--- src/rtl/mem_pkg.sv ---
// Shared encodings for the load/store alignment unit: access sizes, FSM states
// and the alignment helpers used by the sequencer.
package mem_pkg;

  localparam logic [1:0] SIZE_WORD    = 2'b00;
  localparam logic [1:0] SIZE_BYTE    = 2'b01;
  localparam logic [1:0] SIZE_HALF    = 2'b10;
  localparam logic [1:0] SIZE_ILLEGAL = 2'b11;

  typedef enum logic [1:0] {
    IDLE = 2'b00,
    BUSY = 2'b01,
    RESP = 2'b10
  } state_e;

  // Illegal sizes never reach BUSY, so their alignment value does not matter.
  function automatic logic is_aligned(input logic [1:0] size, input logic [1:0] addr_lo);
    logic ok;
    case (size)
      SIZE_BYTE: ok = 1'b1;
      SIZE_HALF: ok = ~addr_lo[0];
      SIZE_WORD: ok = (addr_lo == 2'b00);
      default:   ok = 1'b1;
    endcase
    return ok;
  endfunction

  // Index of the final BUSY beat: 0 for a single access, N-1 for byte splitting.
  function automatic logic [1:0] last_beat(input logic [1:0] size, input logic aligned);
    logic [1:0] last;
    if (aligned) begin
      last = 2'd0;
    end else begin
      case (size)
        SIZE_HALF: last = 2'd1;
        SIZE_WORD: last = 2'd3;
        default:   last = 2'd0;
      endcase
    end
    return last;
  endfunction

endpackage

--- src/rtl/load_extend.sv ---
// Combinational load extension: selects the low 8/16/32 bits of the raw load
// data and zero- or sign-extends them to the full data width.
module load_extend
  import mem_pkg::*;
#(
  parameter int DATA_WIDTH = 32
) (
  input  logic [1:0]            size,
  input  logic                  is_unsigned,
  input  logic [DATA_WIDTH-1:0] raw,
  output logic [DATA_WIDTH-1:0] result
);

  logic fill_b_s;
  logic fill_h_s;

  assign fill_b_s = ~is_unsigned & raw[7];
  assign fill_h_s = ~is_unsigned & raw[15];

  // Width select and extension; word loads pass through untouched.
  always_comb begin
    result = {DATA_WIDTH{1'b0}};
    case (size)
      SIZE_BYTE: result = {{(DATA_WIDTH-8){fill_b_s}}, raw[7:0]};
      SIZE_HALF: result = {{(DATA_WIDTH-16){fill_h_s}}, raw[15:0]};
      SIZE_WORD: result = raw;
      default:   result = {DATA_WIDTH{1'b0}};
    endcase
  end

endmodule

--- src/rtl/mem_align_unit.sv ---
// Load/store alignment unit: accepts one access at a time, splits misaligned
// half/word accesses into byte beats and returns extended load data.
module mem_align_unit
  import mem_pkg::*;
#(
  parameter int ADDRESS_WIDTH = 32,
  parameter int DATA_WIDTH    = 32
) (
  input  logic                     clk,
  input  logic                     rst_n,
  input  logic                     req_valid,
  output logic                     req_ready,
  input  logic                     req_we,
  input  logic [1:0]               req_size,
  input  logic                     req_unsigned,
  input  logic [ADDRESS_WIDTH-1:0] req_addr,
  input  logic [DATA_WIDTH-1:0]    req_wdata,
  output logic                     resp_valid,
  output logic                     resp_err,
  output logic [DATA_WIDTH-1:0]    resp_rdata,
  output logic                     mem_we,
  output logic [1:0]               mem_dataType,
  output logic [ADDRESS_WIDTH-1:0] mem_addr,
  output logic [DATA_WIDTH-1:0]    mem_wdata,
  input  logic [DATA_WIDTH-1:0]    mem_rdata
);

  state_e                   state_q;
  logic                     we_q;
  logic [1:0]               size_q;
  logic                     uns_q;
  logic [ADDRESS_WIDTH-1:0] addr_q;
  logic [DATA_WIDTH-1:0]    wdata_q;
  logic                     mis_q;
  logic [1:0]               cnt_q;
  logic [1:0]               last_q;
  logic [DATA_WIDTH-1:0]    raw_q;

  logic [DATA_WIDTH-1:0]    raw_d;
  logic [7:0]               wbyte_s;
  logic [DATA_WIDTH-1:0]    ext_s;
  logic                     busy_s;
  logic                     resp_s;
  logic                     err_s;

  assign busy_s = (state_q == BUSY);
  assign resp_s = (state_q == RESP);
  assign err_s  = (size_q == SIZE_ILLEGAL);

  // Next load result: whole word when aligned, else byte k into lane k.
  always_comb begin
    raw_d = raw_q;
    if (!mis_q) begin
      raw_d = mem_rdata;
    end else begin
      case (cnt_q)
        2'd0:    raw_d[7:0]   = mem_rdata[7:0];
        2'd1:    raw_d[15:8]  = mem_rdata[7:0];
        2'd2:    raw_d[23:16] = mem_rdata[7:0];
        2'd3:    raw_d[31:24] = mem_rdata[7:0];
        default: raw_d        = raw_q;
      endcase
    end
  end

  // Store byte for the current misaligned beat.
  always_comb begin
    wbyte_s = 8'h00;
    case (cnt_q)
      2'd0:    wbyte_s = wdata_q[7:0];
      2'd1:    wbyte_s = wdata_q[15:8];
      2'd2:    wbyte_s = wdata_q[23:16];
      2'd3:    wbyte_s = wdata_q[31:24];
      default: wbyte_s = 8'h00;
    endcase
  end

  // Sequencer FSM with request capture, beat counter and load result register.
  always_ff @(posedge clk or negedge rst_n) begin
    if (!rst_n) begin
      state_q <= IDLE;
      we_q    <= 1'b0;
      size_q  <= SIZE_WORD;
      uns_q   <= 1'b0;
      addr_q  <= {ADDRESS_WIDTH{1'b0}};
      wdata_q <= {DATA_WIDTH{1'b0}};
      mis_q   <= 1'b0;
      cnt_q   <= 2'd0;
      last_q  <= 2'd0;
      raw_q   <= {DATA_WIDTH{1'b0}};
    end else begin
      case (state_q)
        IDLE: begin
          if (req_valid) begin
            we_q    <= req_we;
            size_q  <= req_size;
            uns_q   <= req_unsigned;
            addr_q  <= req_addr;
            wdata_q <= req_wdata;
            mis_q   <= ~is_aligned(req_size, req_addr[1:0]);
            last_q  <= last_beat(req_size, is_aligned(req_size, req_addr[1:0]));
            cnt_q   <= 2'd0;
            raw_q   <= {DATA_WIDTH{1'b0}};
            state_q <= (req_size == SIZE_ILLEGAL) ? RESP : BUSY;
          end
        end
        BUSY: begin
          if (!we_q) begin
            raw_q <= raw_d;
          end
          if (cnt_q == last_q) begin
            state_q <= RESP;
          end else begin
            cnt_q <= cnt_q + 2'd1;
          end
        end
        RESP: begin
          cnt_q   <= 2'd0;
          state_q <= IDLE;
        end
        default: begin
          cnt_q   <= 2'd0;
          state_q <= IDLE;
        end
      endcase
    end
  end

  load_extend #(
    .DATA_WIDTH(DATA_WIDTH)
  ) u_load_extend (
    .size       (size_q),
    .is_unsigned(uns_q),
    .raw        (raw_q),
    .result     (ext_s)
  );

  assign req_ready    = (state_q == IDLE);
  assign mem_we       = busy_s & we_q;
  assign mem_dataType = busy_s ? (mis_q ? SIZE_BYTE : size_q) : 2'b00;
  assign mem_addr     = busy_s ? (addr_q + {{(ADDRESS_WIDTH-2){1'b0}}, cnt_q})
                               : {ADDRESS_WIDTH{1'b0}};
  assign mem_wdata    = busy_s ? (mis_q ? {{(DATA_WIDTH-8){1'b0}}, wbyte_s} : wdata_q)
                               : {DATA_WIDTH{1'b0}};
  assign resp_valid   = resp_s;
  assign resp_err     = resp_s & err_s;
  assign resp_rdata   = (resp_s && !we_q && !err_s) ? ext_s : {DATA_WIDTH{1'b0}};

endmodule

--- config.mk ---
export PLATFORM = asap7
export DESIGN_NAME = mem_align_unit
export DESIGN_NICKNAME = d
export VERILOG_FILES = /design/src/rtl/mem_pkg.sv /design/src/rtl/load_extend.sv /design/src/rtl/mem_align_unit.sv
export SDC_FILE = /design/constraint.sdc
export NUM_CORES = 1
export LEC_CHECK = 0
export ABC_AREA = 1
export BUFFER_PORTS_ARGS = -buffer_cell BUFx2_ASAP7_75t_R
export CORE_MARGIN = 1.5
export CORE_UTILIZATION = 34
export CORNER = WC
export DETAILED_ROUTE_END_ITERATION = 8
export GPL_TIMING_DRIVEN = 1
export PLACE_DENSITY_LB_ADDON = 0.12
export SLEW_MARGIN = 40
export SYNTH_ARGS = -nofsm -noshare
export SYNTH_HDL_FRONTEND = slang
export SYNTH_HIERARCHICAL = 1
export SYNTH_MINIMUM_KEEP_SIZE = 0
export SYNTH_SLANG_ARGS = --single-unit
--- constraint.sdc ---
# times in ps, capacitances in fF
create_clock -name clk -period 873 [get_ports clk]
set_input_delay 174.6 -clock clk [delete_from_list [all_inputs] [get_ports clk]]
set_output_delay 174.6 -clock clk [all_outputs]
set_load 3 [all_outputs]
--- asap7_excerpts/config.mk ---
# From asap7/config.mk (excerpt)
# A value set with ?= is a default, which the design's own settings replace.
export DONT_USE_CELLS          = *x1p*_ASAP7* *xp*_ASAP7*
export DONT_USE_CELLS          += SDF* ICG*
export MIN_ROUTING_LAYER       ?= M2
export MIN_CLK_ROUTING_LAYER   ?= M4
export MAX_ROUTING_LAYER       ?= M7
--- asap7_excerpts/tech.lef ---
# From asap7/lef/asap7_tech_1x_201209.lef (excerpt)
LAYER M2
  TYPE ROUTING ;
  DIRECTION HORIZONTAL ;
  WIDTH 0.018 ;
  PITCH 0.045 0.036 ;
END M2
LAYER M3
  TYPE ROUTING ;
  DIRECTION VERTICAL ;
  PITCH 0.036 ;
  WIDTH 0.018 ;
END M3
LAYER M4
  TYPE ROUTING ;
  DIRECTION HORIZONTAL ;
  PITCH 0.048 ;
  WIDTH 0.024 ;
END M4
LAYER M5
  TYPE ROUTING ;
  DIRECTION VERTICAL ;
  PITCH 0.048 ;
  WIDTH 0.024 ;
END M5
LAYER M6
  TYPE ROUTING ;
  DIRECTION HORIZONTAL ;
  PITCH 0.064 ;
  WIDTH 0.032 ;
END M6
LAYER M7
  TYPE ROUTING ;
  DIRECTION VERTICAL ;
  PITCH 0.064 ;
  WIDTH 0.032 ;
  TYPE ROUTING ;
  DIRECTION VERTICAL ;
END M7
# From asap7/lef/asap7sc7p5t_28_R_1x_220121a.lef (excerpt)
SITE asap7sc7p5t
  CLASS CORE ;
  SIZE 0.054 BY 0.270 ;
END asap7sc7p5t
--- asap7_excerpts/setRC.tcl ---
# From asap7/setRC.tcl (excerpt)
# Resistance in kohm and capacitance in fF, per um of wire. Final timing uses extracted values instead.
set_layer_rc -layer M2 -resistance 4.62311E-02 -capacitance 1.84542E-01
set_layer_rc -layer M3 -resistance 3.63251E-02 -capacitance 1.53955E-01
set_layer_rc -layer M4 -resistance 2.03083E-02 -capacitance 1.89434E-01
set_layer_rc -layer M5 -resistance 1.93005E-02 -capacitance 1.71593E-01
set_layer_rc -layer M6 -resistance 1.18619E-02 -capacitance 1.76146E-01
set_layer_rc -layer M7 -resistance 1.25311E-02 -capacitance 1.47030E-01
set_wire_rc -signal -resistance 3.23151E-02 -capacitance 1.73323E-01
set_wire_rc -clock -resistance 5.13971E-02 -capacitance 1.44549E-01
--- asap7_excerpts/cells.lib ---
/* An excerpt, not the whole library; the values are those that the flow read. Cells: for some kinds
   of gate, the type with the most total area after synthesis of the first run. It also covers part
   of the worst setup path after synthesis of the first run. Some of that path's arcs have their
   delay table, in full. Units and nominal conditions, the same in each file, are given once. Other
   cells, attributes and tables are omitted. */
/* asap7/lib/NLDM/asap7sc7p5t_AO_RVT_SS_nldm_211120.lib.gz */
library (asap7sc7p5t_AO_RVT_SS_nldm_211120) {
  delay_model : table_lookup;
  capacitive_load_unit (1,ff);
  leakage_power_unit : "1pW";
  time_unit : "1ps";
  voltage_unit : "1V";
  input_threshold_pct_fall : 50;
  input_threshold_pct_rise : 50;
  nom_temperature : 100;
  nom_voltage : 0.63;
  output_threshold_pct_fall : 50;
  output_threshold_pct_rise : 50;
  slew_lower_threshold_pct_fall : 10;
  slew_lower_threshold_pct_rise : 10;
  slew_upper_threshold_pct_fall : 90;
  slew_upper_threshold_pct_rise : 90;
  operating_conditions (PVT_0P63V_100C) {
    process : 1;
    temperature : 100;
    voltage : 0.63;
  }
  cell (AO21x1_ASAP7_75t_R) {
    area : 0.08748;
    leakage_power () {
      value : 1595.57;
    }
    pin (Y) {
      direction : output;
      function : "(A1 * A2) + (B)";
      max_capacitance : 46.08;
    }
    pin (A1) {
      direction : input;
      capacitance : 0.514506;
    }
    pin (A2) {
      direction : input;
      capacitance : 0.528252;
    }
    pin (B) {
      direction : input;
      capacitance : 0.529141;
    }
  }
}
/* asap7/lib/NLDM/asap7sc7p5t_SEQ_RVT_SS_nldm_220123.lib */
library (asap7sc7p5t_SEQ_RVT_SS_nldm_220123) {
  lu_table_template (delay_template_7x7) {
    variable_1 : input_net_transition;
    variable_2 : total_output_net_capacitance;
  }
  cell (DFFASRHQNx1_ASAP7_75t_R) {
    area : 0.37908;
    leakage_power () {
      value : 4004.39;
    }
    pin (QN) {
      direction : output;
      function : "IQN";
      max_capacitance : 46.08;
      timing () {
        related_pin : "CLK";
        timing_sense : non_unate;
        timing_type : rising_edge;
        cell_rise (delay_template_7x7) {
          index_1 ("5, 10, 20, 40, 80, 160, 320");
          index_2 ("0.72, 1.44, 2.88, 5.76, 11.52, 23.04, 46.08");
          values ( \
            "75.4111, 83.5419, 97.0244, 119.339, 158.132, 232.379, 380.235", \
            "77.2531, 85.3986, 98.8772, 121.191, 159.987, 234.236, 382.081", \
            "80.9714, 89.1247, 102.605, 124.919, 163.711, 237.961, 385.814", \
            "87.9139, 96.0466, 109.524, 131.846, 170.7, 245.036, 392.446", \
            "98.813, 106.946, 120.426, 142.748, 181.592, 255.913, 403.476", \
            "114.235, 122.371, 135.837, 158.144, 196.988, 271.286, 418.959", \
            "135.732, 143.872, 157.338, 179.663, 218.5, 292.651, 440.443" \
          );
        }
      }
    }
    pin (CLK) {
      direction : input;
      capacitance : 0.433982;
    }
    pin (D) {
      direction : input;
      capacitance : 0.527811;
    }
    pin (RESETN) {
      direction : input;
      capacitance : 0.704025;
    }
    pin (SETN) {
      direction : input;
      capacitance : 1.02641;
    }
    ff (IQN,IQNN) {
      clear : "!SETN";
      clocked_on : "CLK";
      next_state : "!D";
      preset : "!RESETN";
    }
  }
}
/* asap7/lib/NLDM/asap7sc7p5t_SIMPLE_RVT_SS_nldm_211120.lib.gz */
library (asap7sc7p5t_SIMPLE_RVT_SS_nldm_211120) {
  lu_table_template (delay_template_7x7_x1) {
    variable_1 : input_net_transition;
    variable_2 : total_output_net_capacitance;
  }
  cell (NAND2x2_ASAP7_75t_R) {
    area : 0.1458;
    pin (Y) {
      direction : output;
      function : "(!A) + (!B)";
      max_capacitance : 92.16;
      timing () {
        related_pin : "B";
        timing_sense : negative_unate;
        timing_type : combinational;
        cell_rise (delay_template_7x7_x1) {
          index_1 ("5, 10, 20, 40, 80, 160, 320");
          index_2 ("1.44, 2.88, 5.76, 11.52, 23.04, 46.08, 92.16");
          values ( \
            "12.5531, 17.464, 26.9056, 45.491, 82.4488, 156.264, 303.832", \
            "14.2328, 19.1879, 28.5666, 47.2106, 84.1938, 158.037, 305.62", \
            "17.7064, 22.496, 32.0957, 50.7864, 87.796, 161.614, 309.143", \
            "23.2688, 29.5775, 39.4848, 58.0699, 95.0399, 168.9, 316.62", \
            "31.0298, 39.5017, 52.8463, 73.075, 109.878, 183.916, 331.318", \
            "41.5587, 53.3511, 71.7059, 99.4374, 140.659, 214.052, 361.348", \
            "56.8336, 72.1431, 97.1598, 135.037, 192.07, 276.073, 422.826" \
          );
        }
      }
    }
    pin (A) {
      direction : input;
      capacitance : 1.79122;
    }
    pin (B) {
      direction : input;
      capacitance : 1.91095;
    }
  }
  cell (NOR2x1_ASAP7_75t_R) {
    area : 0.08748;
    leakage_power () {
      value : 1352.53;
    }
    pin (Y) {
      direction : output;
      function : "(!A * !B)";
      max_capacitance : 46.08;
    }
    pin (A) {
      direction : input;
      capacitance : 0.940205;
    }
    pin (B) {
      direction : input;
      capacitance : 0.955654;
    }
  }
}
## Word-level counts from Yosys, hierarchy flattened

Cells that the tools add are included.

| storage, ports and cells | value |
|---|---|
| register bits after elaboration | 107 |
| input port bits | 103 |
| output and inout port bits | 102 |
| logic and storage cells | 86 |

| operators by class | value |
|---|---|
| add/sub/neg operators | 2 |
| eq/ne operators | 19 |
| mux-type cells | 28 |
| bitwise gates (word level) | 7 |
| reduce and logical (&&, ||, !) cells | 17 |

Operators by type and width:

| operator | number |
|---|---|
| $mux 32 | 7 |
| $pmux 32 s3 | 1 |
| $pmux 32 s2 | 1 |
| $add 32x2->32 | 1 |
| $mux 8 | 4 |
| $pmux 8 s4 | 1 |
| $mux 2 | 8 |
| $reduce_and 4->1 | 4 |
| $eq 2x2->1 const B | 7 |
| $ne 3x2->1 const B | 4 |
| $pmux 2 s2 | 3 |
| $logic_not 2->1 | 5 |
| $eq 2x1->1 const B | 3 |
| $ne 2x2->1 const B | 3 |
| $reduce_and 2->1 | 3 |
| $and 1x1->1 | 4 |
| $not 1->1 | 3 |
| $add 2x1->2 const B | 1 |
| $eq 2x2->1 | 1 |
| $logic_and 1x1->1 | 2 |
| $logic_not 1->1 | 2 |
| $mux 1 | 2 |
| $ne 2x1->1 const B | 1 |
| $pmux 1 s2 | 1 |
| $reduce_bool 2->1 | 1 |

## Logic depth before layout (Yosys ltp)

Gate-level depths: netlist of the first run.

| logic depth | value |
|---|---|
| word-level depth | 5 |
| mapped depth | 11 |
| mapped depth without buffers | 10 |

## By module

The synthesis of the first run kept the hierarchy.

Modules (own cells, without submodules):

| module | instances | cells each | area each (sq um) | sequential area each (sq um) |
|---|---|---|---|---|
| mem_align_unit | 1 | 786 | 101.929 | 40.182 |
| load_extend | 1 | 62 | 8.923 | 0.000 |

## Least setup slack after synthesis of the first run

Ideal clock, no wire load.

| timing | value |
|---|---|
| path kind | register to output |
| start | register cnt_q[0] |
| end | output mem_addr[16] |
| arrival time | 493.3 ps |
| data required time | 698.4 ps |
| setup slack | 205.1 ps |
| stages on the path, launching flop included | 10 |
| path buffers | 1 |
| cells stage by stage | DFFASRHQNx1 BUFx6f NOR2x1 FAx1 NOR2x2 NAND3x2 NOR2x2 NAND2x2 NOR2x1 OA21x2 |

| between the ends | value |
|---|---|
| word-level cells in the longest chain between the ends | 2 |

RTL lines:

| item | line | RTL |
|---|---|---|
| start, declared | mem_align_unit.sv:35 | `logic [1:0] cnt_q;` |
| start signal, assigned | mem_align_unit.sv:114 | `cnt_q <= cnt_q + 2'd1;` |
| $add 32x2->32 | mem_align_unit.sv:141 | `assign mem_addr = busy_s ? (addr_q + {{(ADDRESS_WIDTH-2){1'b0}}, cnt_q})` |
| $mux 32 | mem_align_unit.sv:141 |  |
| end, declared | mem_align_unit.sv:23 | `output logic [ADDRESS_WIDTH-1:0] mem_addr,` |

No other way between the ends.

## Final worst setup path of the first run

| timing | value |
|---|---|
| start | register addr_q[0] |
| end | output mem_addr[23] |

| between the ends | value |
|---|---|
| word-level cells in the longest chain between the ends | 2 |

RTL lines:

| item | line | RTL |
|---|---|---|
| start, declared | mem_align_unit.sv:32 | `logic [ADDRESS_WIDTH-1:0] addr_q;` |
| start signal, assigned | mem_align_unit.sv:85 | `addr_q <= {ADDRESS_WIDTH{1'b0}};` |
| start signal, assigned | mem_align_unit.sv:98 | `addr_q <= req_addr;` |
| $add 32x2->32 | mem_align_unit.sv:141 |  |
| $mux 32 | mem_align_unit.sv:141 |  |

No other way between the ends.

## Cells and area after synthesis of the first run, for the excerpt's cell types

Instances and area:

| cell type | number | area of all instances (sq um) |
|---|---|---|
| DFFASRHQNx1 | 106 | 40.182 |
| AO21x1 | 112 | 9.798 |
| NOR2x1 | 108 | 9.448 |
| NAND2x2 | 16 | 2.333 |
| other types (32) | 506 | 49.091 |
| all cells | 848 | 110.852 |

## Worst setup path after synthesis of the first run, arc by arc

Ideal clock, no wire load.

| launch | value |
|---|---|
| path kind | register to output |
| launch clock arrival | 0.0 ps |

Arcs:

| cell type | arc | edges | input transition (ps) | load (fF) | cell delay (ps) |
|---|---|---|---|---|---|
| DFFASRHQNx1 | CLK->QN | rise->rise | 0.0 | 1.12 | 78.1 |
| BUFx6f | A->Y | rise->rise | 36.4 | 9.99 | 40.2 |
| NOR2x1 | A->Y | rise->fall | 30.1 | 3.55 | 35.4 |
| FAx1 | CI->CON | fall->rise | 48.4 | 3.35 | 75.1 |
| NOR2x2 | B->Y | rise->fall | 126.4 | 4.81 | 52.3 |
| NAND3x2 | B->Y | fall->rise | 54.0 | 9.14 | 61.2 |
| NOR2x2 | A->Y | rise->fall | 85.2 | 5.29 | 48.6 |
| NAND2x2 | B->Y | fall->rise | 50.0 | 1.98 | 27.8 |
| NOR2x1 | B->Y | rise->fall | 30.6 | 1.48 | 23.0 |
| OA21x2 | A2->Y | fall->fall | 38.9 | 3.00 | 51.7 |

| end of the path | value |
|---|---|
| arrival time | 493.3 ps |
| data required time | 698.4 ps |
| setup slack | 205.1 ps |

==> reports/metrics.yaml, run 1 <==
power:
  power_density_nw_per_um2: 5263
  worst_ir_drop_vdd_mv: 1.258
  leakagePower_nw: 1522
  power.total_uw: 708.4
placement:
  portBuffers: 204
  placedCellCount: 1243
  dpl_worst_slack_ps: 126.7
  place_congestion: 0.5610
  dp_hpwl_um: 2222
final_layout:
  final_cell_mix: "BUFx2 (208), AO21x1 (112), NOR2x1 (108), DFFASRHQNx1 (106), TIEHIx1 (106)"
  fin_cells: 1270
  area_delta_synth_final_pct: 21.41
  drive_gt1_frac: 0.3304
  layout_commonest_cell: "BUFx2"
  antenna_cells: 0
  nets: 1238
timing:
  rsz0062_at_grt: "no"
  setup_slack_ps: 40.27
  timing.fmax_ghz: 1.201
  worst_pin_slew_ps: 178.2
  fin_hold_ws_ps: 60.13
  report.final.slew_viol_count: 0
  final.setup.tns_ps: 0
  period_needed_ps: 832.7
  final_hold_viol_count: 0
  slew_headroom: 0.4432
  fin_skew_ps: 9.286
  fin_crit_sh: 0.9539
  setup_violations: 0
setup_path:
  cp_slowest_cell: "DFFASRHQNx1"
  critPathTopFamily: "simple AND/OR/NAND/NOR gates"
  crit_chain: "NOR2x1 > FAx1 > NOR2x2 > NAND3x2 > NOR2x2 > NAND2x2 > OA21x2 > NOR2x2 > BUFx2"
  cp_max_fo: 7
  required_ps: 698
  critPathLaunchType: "flop"
  r2r_cells: 8
  cp_common_cell: "NOR2x2"
  cp-end-kind: "primary output"
  crit_cells: 9
  criticalPathCategory: "reg2out"
  worstPathArrival_ps: 658
  slowest_delay_ps: 113
  path_buf_inv: 1
drt:
  drt-initial-drc-count: 186
  ant_nets: 0
  drt_pass1_iterations: 4
  drc_errors: 0
  drt_wl_total_um: 2865
  vias: 8174
  wl_per_cell_um: 2.256
  post_drt_via_cell_ratio: 6.436
outcome:
  status: "complete, no violations"
floorplanning:
  die_w_um: 21.06
  die_h_um: 21.06
  dieArea_sq_um: 443.4
  start_util: 0.3449
  num_io_pins: 205
  num_rows: 66
  core_area_sq_um: 321.4
cts:
  insertion_delay_ps: 101
  ctsHtreeMaxLevel: 3
  holdBufCountCts: 0
  cts_made_buffers: 9
  clockBufferDepth: 2
  clk_pin_slew_ps: 50
  cts_resized: 0
  cts.sinks: 106
  cts_tree: "done"
  cts_setup_buffers: 0
  cts_root_buf: "BUFx4"
global_route:
  grt_pass1_vias: 7377
  grt_usage: 0.07685
  grt_max_degree: 92
  grt_overflow: 0
  grt_pass1_wl_um: 4239
logic_synthesis:
  yosysWarnings: 33
  synth_cell_types: 36
  synth-seq-cells: 106
  synth_area_sq_um: 110.9
  postSynthAreaPerCell_sq_um: 0.1307
  yosysSeqAreaShare: 0.3625
  synthCells: 848
job:
  drv_cap: 0
hold_path:
  worst_hold_path_type: "in2async"
-- metal layers --
metal | vias up | global-route usage | wire, um
M4 | 118 | 0.02676 | 248
M3 | 389 | 0.1426 | 1278
M7 | - | 0 | 0
M6 | 0 | 0 | 0
M5 | 6 | 0.02643 | 152
M2 | 4480 | 0.1820 | 1186
M1 | 3181 | - | -
-- flip-flops by register name, summed over array words and instances, names as in the netlist --
name	flops
addr_q	32
cnt_q	2
last_q	1
mis_q	1
raw_q	32
size_q	2
state_q	2
uns_q	1
wdata_q	32
we_q	1
-- cells in the mapped netlist --
library cell,instances,area [sq um]
BUFx12f,6,1.575
BUFx6f,3,0.4374
FAx1,1,0.2041
INVx6,1,0.1166
NAND3x1,12,1.925
NAND3x2,11,3.208
BUFx4f,4,0.4666
OAI21x1,42,4.899
AND2x2,48,4.199
INVx2,3,0.1750
BUFx2,37,2.697
DFFASRHQNx1,106,40.18
NOR2x2,16,2.333
AND3x1,64,5.599
AND2x4,7,1.021
INVx8,1,0.1458
OA21x2,14,1.429
INVx4,2,0.1750
AO21x2,1,0.1021
OA211x2,9,1.050
AO31x2,1,0.2333
TIEHIx1,1,0.04374
AOI21x1,12,1.400
NAND2x2,16,2.333
BUFx3,8,0.6998
NOR2x1,108,9.448
OR2x2,1,0.08748
NOR3x1,3,0.4811
AO22x1,16,2.100
OR4x1,1,0.1021
AO21x1,112,9.798
XOR2x2,2,0.3208
AND4x1,1,0.1021
INVx1,87,3.805
OR3x1,8,0.6998
NAND2x1,83,7.261
-- layout make-up --
cell class	count	area, sq um
tie	106	4.636
sequential	106	40.18
inverter	94	4.418
tap	132	3.849
multi-input combinational	589	60.33
clock inverter	2	0.2041
timing repair buffer	228	19.36
clock buffer	13	1.604
fill	1798	186.8
-- cell families (layout without fill, tap and decap cells) --
group / Yosys count / count (layout) / share of synthesized area
simple gates: 379 / 379 / 0.3500
fa+ha+maj: 1 / 1 / 0.001841
xor+xnor: 2 / 2 / 0.002894
flops: 106 / 106 / 0.3625
compound gates: 207 / 207 / 0.1895
other cells: 1 / 106 / 0.0003946
buf+inv: 152 / 337 / 0.09286
-- where the power goes --
| part | total, mW | internal [mW] | leakage (nW) | switching, mW |
|---|---|---|---|---|
| registers | 0.248 | 0.184 | 233 | 0.0629 |
| clock network | 0.0660 | 0.0279 | 32.1 | 0.0381 |
| logic | 0.395 | 0.174 | 1260 | 0.219 |
| total | 0.708 | 0.387 | 1520 | 0.320 |
-- through the flow --
step / util / area [sq um]
floorplan: - / 115.4
global placement: 0.4020 / 129.2
detailed placement: 0.4032 / 129.6
CTS: 0.4089 / 131.4
global route: 0.4188 / 134.6
finish: 0.4188 / 134.6
-- worst paths after layout --
| kind | start | end | slack (ps) |
|---|---|---|---|
| min | rst_n | raw_q[15] | 60 |
| min in group clk | raw_q[22] | raw_q[22] | 80 |
| max in group asynchronous | rst_n | addr_q[18] | 593 |
| max reg2reg | state_q[1] | raw_q[25] | 344 |
| min reg2reg | raw_q[22] | raw_q[22] | 80 |
| max | addr_q[0] | mem_addr[23] | 40 |
Power figures use the tool's default switching activity.
==> inputs of run 2 (changes only) <==
--- a/config.mk
+++ b/config.mk
@@ -12,7 +12,7 @@
 export CORNER = WC
 export DETAILED_ROUTE_END_ITERATION = 8
 export GPL_TIMING_DRIVEN = 1
-export PLACE_DENSITY_LB_ADDON = 0.12
+export PLACE_DENSITY = 0.53
 export SLEW_MARGIN = 40
 export SYNTH_ARGS = -nofsm -noshare
 export SYNTH_HDL_FRONTEND = slang
==> run 2 against run 1 <==
  * Via count is essentially flat
  * Cell area shrank 0.38%
  * Clock skew shrank 1.5 ps
  * Hold slack gained 11 ps
  * Sequential power is essentially flat
  * Die area is the same
  * Sequential share of layout area grew 0.11 points
  * Sequential cell count is the same
  * Clock power shrank 8.8%
  * Worst setup slack lost 6.8 ps
==> reports/metrics.yaml, run 2 (synthesis results as in run 1) <==
floorplanning:
  num_io_pins: 205  # unchanged
  num_rows: 66  # unchanged
  dieArea_sq_um: 443.4  # unchanged
  start_util: 0.3449  # unchanged
  die_h_um: 21.06  # unchanged
  core_area_sq_um: 321.4  # unchanged
  die_w_um: 21.06  # unchanged
final_layout:
  antenna_cells: 0  # unchanged
  fin_area_sq_um: 134.1  # was 134.6 sq um
  drive_gt1_frac: 0.3304  # unchanged
  final_cell_mix: "BUFx2 (208), AO21x1 (112), NOR2x1 (108), DFFASRHQNx1 (106), TIEHIx1 (106)"  # unchanged
  top_regs: "addr_q x32, raw_q x32, wdata_q x32"  # unchanged
  layout_commonest_cell: "BUFx2"  # unchanged
  area_delta_synth_final_pct: 20.95  # was 21.41%
  nets: 1238  # unchanged
timing:
  final_hold_viol_count: 0  # unchanged
  worst_pin_slew_ps: 169.0  # was 178.2 ps
  rsz0062_at_grt: "no"  # unchanged
  final.setup.tns_ps: 0  # unchanged
  period_needed_ps: 839.5  # was 832.7 ps
  report.final.slew_viol_count: 0  # unchanged
  setup_violations: 0  # unchanged
  slew_headroom: 0.4718  # was 0.4432
  fin_hold_ws_ps: 71.14  # was 60.13 ps
  fin_skew_ps: 7.785  # was 9.286 ps
  fin_crit_sh: 0.9617  # was 0.9539
  timing.fmax_ghz: 1.191  # was 1.201 GHz
power:
  leakagePower_nw: 1507  # was 1522 nW
  worst_ir_drop_vdd_mv: 1.402  # was 1.258 mV
  power_density_nw_per_um2: 5226  # was 5263 nW/um^2
drt:
  drt_wl_total_um: 2809  # was 2865 um
  drc_errors: 0  # unchanged
  drt_pass1_iterations: 3  # was 4
  post_drt_via_cell_ratio: 6.439  # was 6.436
  drt-initial-drc-count: 180  # was 186
  vias: 8178  # was 8,174
  ant_nets: 0  # unchanged
  wl_per_cell_um: 2.212  # was 2.256 um
setup_path:
  crit_chain: "NOR2x1 > FAx1 > NOR2x2 > NAND3x2 > NOR2x2 > NAND2x2 > OA21x2 > NOR2x2 > BUFx2"  # unchanged
  cp_common_cell: "NOR2x2"  # unchanged
  cp_max_fo: 7  # unchanged
  critPathLaunchType: "flop"  # unchanged
  cp_slowest_cell: "DFFASRHQNx1"  # unchanged
  criticalPathCategory: "reg2out"  # unchanged
  cp-end-kind: "primary output"  # unchanged
  worstPathArrival_ps: 665  # was 658 ps
  critPathTopFamily: "simple AND/OR/NAND/NOR gates"  # unchanged
  path_buf_inv: 1  # unchanged
  slowest_delay_ps: 114  # was 113 ps
  required_ps: 698  # about the same
  rr_startpoint: "mis_q"  # was state_q[1]
  crit_start: "addr_q[0]"  # unchanged
cts:
  cts_resized: 0  # unchanged
  holdBufCountCts: 0  # unchanged
  cts_made_buffers: 9  # unchanged
  cts.sinks: 106  # unchanged
  cts_setup_buffers: 0  # unchanged
  clk_pin_slew_ps: 50  # about the same
  cts_root_buf: "BUFx4"  # unchanged
  insertion_delay_ps: 100  # was 101 ps
  cts_tree: "done"  # unchanged
  clockBufferDepth: 2  # unchanged
  ctsHtreeMaxLevel: 3  # unchanged
global_route:
  grt_max_degree: 69  # was 92
  grt_pass1_wl_um: 4228  # was 4239 um
  grt_overflow: 0  # unchanged
  grt_usage: 0.07629  # was 0.07685
  grt_pass1_vias: 7497  # was 7,377
outcome:
  status: "complete, no violations"  # unchanged
placement:
  dp_hpwl_um: 2222  # about the same
  portBuffers: 204  # unchanged
  place_congestion: 0.5371  # was 0.5610
  place_area_sq_um: 130.8  # was 129.6 sq um
job:
  drv_cap: 0  # unchanged
hold_path:
  worst_hold_path_type: "in2async"  # unchanged
-- run 2: cell types whose count changed in the layout (fill, tap and decap cells not counted), moves of 2 or more --
cell,change
BUFx12f,-4
BUFx6f,+3
BUFx10,-2
BUFx16f,+2
BUFx5,-2
INVx3,+2
-- run 2: cell type report --
cell class                 instances  area [sq um]
clock inverter                     6        0.8311
multi-input combinational        589         60.33
inverter                          94         4.418
fill                            1736         187.3
tap                              132         3.849
clock buffer                       9        0.9185
tie                              106         4.636
sequential                       106         40.18
timing repair buffer             228         18.91
-- run 2: final timing paths --
kind	cells after the start	to	slack (ps)
max	9	mem_addr[23]	33
min	1	addr_q[14]	71
max reg2reg	7	raw_q[14]	403
min reg2reg	1	raw_q[30]	80
max in group asynchronous	3	wdata_q[1]	639
min in group clk	1	raw_q[30]	80
-- run 2: routing by layer --
metal / GRT usage / routed length, um / vias up
M1: - / - / 3181
M2: 0.1814 / 1137 / 4421
M3: 0.1422 / 1255 / 451
M4: 0.02508 / 267 / 123
M5: 0.02615 / 149 / 2
M6: 0 / 0 / 0
M7: 0 / 0 / -
-- run 2: power by group --
part / internal [mW] / switching (mW) / leakage, nW
logic: 0.173 / 0.219 / 1250
clock network: 0.0185 / 0.0417 / 25.3
registers: 0.184 / 0.0621 / 233
total: 0.376 / 0.323 / 1510
-- run 2: per-stage QoR --
| stage | setup WS [ps] | power [mW] | util | instances |
|---|---|---|---|---|
| 2_1_floorplan | 205.1 | 0.5835 | - | 953 |
| 5_1_grt | 6.448 | 0.7345 | 0.4172 | 1270 |
| 3_3_place_gp | 133.1 | 0.6315 | 0.4021 | 1240 |
| 3_5_place_dp | 121.2 | 0.6379 | 0.4069 | 1247 |
| 6_report | 33.48 | 0.7007 | 0.4172 | 1270 |
| 4_1_cts | 1.172 | 0.6981 | 0.4124 | 1262 |
==> inputs of run 3 (changes only) <==
==> constraint.sdc (replaced) <==
# times in ps, capacitances in fF
create_clock -name clk -period 850 [get_ports clk]
set_input_delay 170 -clock clk [delete_from_list [all_inputs] [get_ports clk]]
set_output_delay 170 -clock clk [all_outputs]
set_load 3 [all_outputs]
==> run 3 against run 2 <==
  * Utilization decreased by 0.27 points
  * Critical path depth increased by 2
  * Sequential cell count unchanged
  * Cell area decreased by 0.65%
  * First-iteration DRC count decreased by 4.4%
  * Sequential share of layout area increased by 0.20 points
  * Clock-buffer cell count increased by 3
  * Critical endpoint is now mem_addr[20]
==> reports/metrics.yaml, run 3 (synthesis results as in run 1) <==
drt:
  wl_m2_um: 1138  # was 1137 um
  routed-wl-m4_um: 273  # was 267 um
  drt_wl_total_um: 2808  # was 2809 um
  ant_nets: 0  # unchanged
  drc_errors: 0  # unchanged
  drt_pass1_iterations: 4  # was 3
  post_drt_via_cell_ratio: 6.420  # was 6.439
  wl_m3_um: 1251  # was 1255 um
  drt-initial-drc-count: 172  # was 180
  wl_per_cell_um: 2.209  # was 2.212 um
  vias: 8160  # was 8,178
timing:
  timing.fmax_ghz: 1.231
  final.setup.tns_ps: 0  # unchanged
  rsz0062_at_grt: "no"  # unchanged
  fin_skew_ps: 8.216  # was 7.785 ps
  final_hold_viol_count: 0  # unchanged
  slew_headroom: 0.4238  # was 0.4718
  fin_hold_ws_ps: 56.69  # was 71.14 ps
  report.final.slew_viol_count: 0  # unchanged
  setup_violations: 0  # unchanged
  worst_pin_slew_ps: 184.4  # was 169.0 ps
  period_needed_ps: 812.1
  fin_crit_sh: 0.9554
setup_path:
  cp_max_fo: 5  # was 7
  path_buf_inv: 2  # was 1
  required_ps: 680  # was 698 ps
  crit_chain: "NOR2x1 > FAx1 > NOR2x2 > NAND2x2 > NOR2x2 > NAND2x2 > NOR2x2 > INVx1 > NAND2x1 > AOI21x1 > BUFx2"  # was NOR2x1 > FAx1 > NOR2x2 > NAND3x2 > NOR2x2 > NAND2x2 > OA21x2 > NOR2x2 > BUFx2
  critPathLaunchType: "flop"  # unchanged
  worstPathArrival_ps: 642  # was 665 ps
  cp_common_cell: "NOR2x2"  # unchanged
  criticalPathCategory: "reg2out"  # unchanged
  cp-end-kind: "primary output"  # unchanged
  reg2reg_slack_ps: 294  # was 403 ps
  critPathTopFamily: "simple AND/OR/NAND/NOR gates"  # unchanged
  slowest_delay_ps: 99  # was 114 ps
  cp_slowest_cell: "DFFASRHQNx1"  # unchanged
final_layout:
  final_cell_mix: "BUFx2 (212), AO21x1 (112), NOR2x1 (108), DFFASRHQNx1 (106), TIEHIx1 (106)"  # was BUFx2 (208), AO21x1 (112), NOR2x1 (108), DFFASRHQNx1 (106), TIEHIx1 (106)
  drive_gt1_frac: 0.3310  # was 0.3304
  nets: 1238  # unchanged
  top_regs: "addr_q x32, raw_q x32, wdata_q x32"  # unchanged
  layout_commonest_cell: "BUFx2"  # unchanged
  nFillCells: 1798  # was 1,736
  seq_area_sq_um: 40.18  # unchanged
  multi_input_area_sq_um: 60.33  # unchanged
  antenna_cells: 0  # unchanged
  area_delta_synth_final_pct: 20.16  # was 20.95%
  fin_cells: 1271  # was 1,270
power:
  power_density_nw_per_um2: 5362  # was 5226 nW/um^2
  leakagePower_nw: 1470  # was 1507 nW
  worst_ir_drop_vdd_mv: 1.470  # was 1.402 mV
global_route:
  grt_usage: 0.07657  # was 0.07629
  grt_overflow: 0  # unchanged
  grt_max_degree: 58  # was 69
  grt_pass1_wl_um: 4219  # was 4228 um
  grt_pass1_vias: 7521  # was 7,497
placement:
  portBuffers: 204  # unchanged
  placedCellCount: 1247  # unchanged
  dp_hpwl_um: 2233  # was 2222 um
  place_congestion: 0.5373  # was 0.5371
floorplanning:
  start_util: 0.3449  # unchanged
  die_w_um: 21.06  # unchanged
  dieArea_sq_um: 443.4  # unchanged
  core_area_sq_um: 321.4  # unchanged
  die_h_um: 21.06  # unchanged
  num_io_pins: 205  # unchanged
  num_rows: 66  # unchanged
cts:
  holdBufCountCts: 0  # unchanged
  clk_pin_slew_ps: 47  # was 50 ps
  insertion_delay_ps: 101  # was 100 ps
  cts.sinks: 106  # unchanged
  cts_root_buf: "BUFx4"  # unchanged
  cts_tree: "done"  # unchanged
  clockBufferDepth: 2  # unchanged
  cts_made_buffers: 9  # unchanged
  ctsHtreeMaxLevel: 3  # unchanged
hold_path:
  worst_hold_path_type: "in2async"  # unchanged
job:
  drv_cap: 0  # unchanged
outcome:
  status: "complete, no violations"  # unchanged
-- run 3: power by group --
| part | switching, mW | internal (mW) |
|---|---|---|
| clock | 0.0406 | 0.0252 |
| sequential | 0.0642 | 0.189 |
| combinational | 0.224 | 0.170 |
| total | 0.328 | 0.384 |
-- run 3: worst paths after layout --
kind / start / to / cells past startpoint
min: rst_n / addr_q[16] / 1
max reg2reg: state_q[1] / raw_q[28] / 7
min reg2reg: raw_q[7] / raw_q[7] / 1
min in group clk: raw_q[7] / raw_q[7] / 1
max: cnt_q[0] / mem_addr[20] / 11
max in group asynchronous: rst_n / raw_q[8] / 3
-- run 3: stage by stage --
step                      worst slack, ps  cell area (sq um)  total power [mW]  utilization
after floorplan                     186.7              115.4            0.5992            -
after global placement              114.1              129.2            0.6486       0.4020
after detailed placement            103.5              130.2            0.6520       0.4052
after CTS                           7.532              132.3            0.7181       0.4115
after global routing               0.1823              133.2            0.7497       0.4144
final                               37.93              133.2            0.7142       0.4144
-- run 3: area by class of cell --
class                      instances  area share
clock buffer                      12     0.01029
clock inverter                     4    0.004488
inverter                          94     0.03317
multi-input combinational        589      0.4529
sequential                       106      0.3017
tap                              132     0.02890
tie                              106     0.03481
timing repair buffer             228      0.1338
-- run 3: routing by layer --
metal | vias to the layer above | global-route usage
M7 | - | 0
M6 | 0 | 0
M5 | 2 | 0.02634
M4 | 107 | 0.03038
M3 | 396 | 0.1418
M2 | 4473 | 0.1783
M1 | 3182 | -
-- run 3: repair_timing --
action	CTS	global route
gates resized for setup	0	0
pin swaps	0	3
setup buffers	1	5
setup endpoints to repair	10	7
-- run 3: worst register-to-register path, stage delays in order (launching register included) --
cell         delay, ps
DFFASRHQNx1        168
INVx2               48
NOR2x2              27
BUFx2               92
AO21x2              80
AND2x4              59
NAND2x1             35
OAI21x1             15
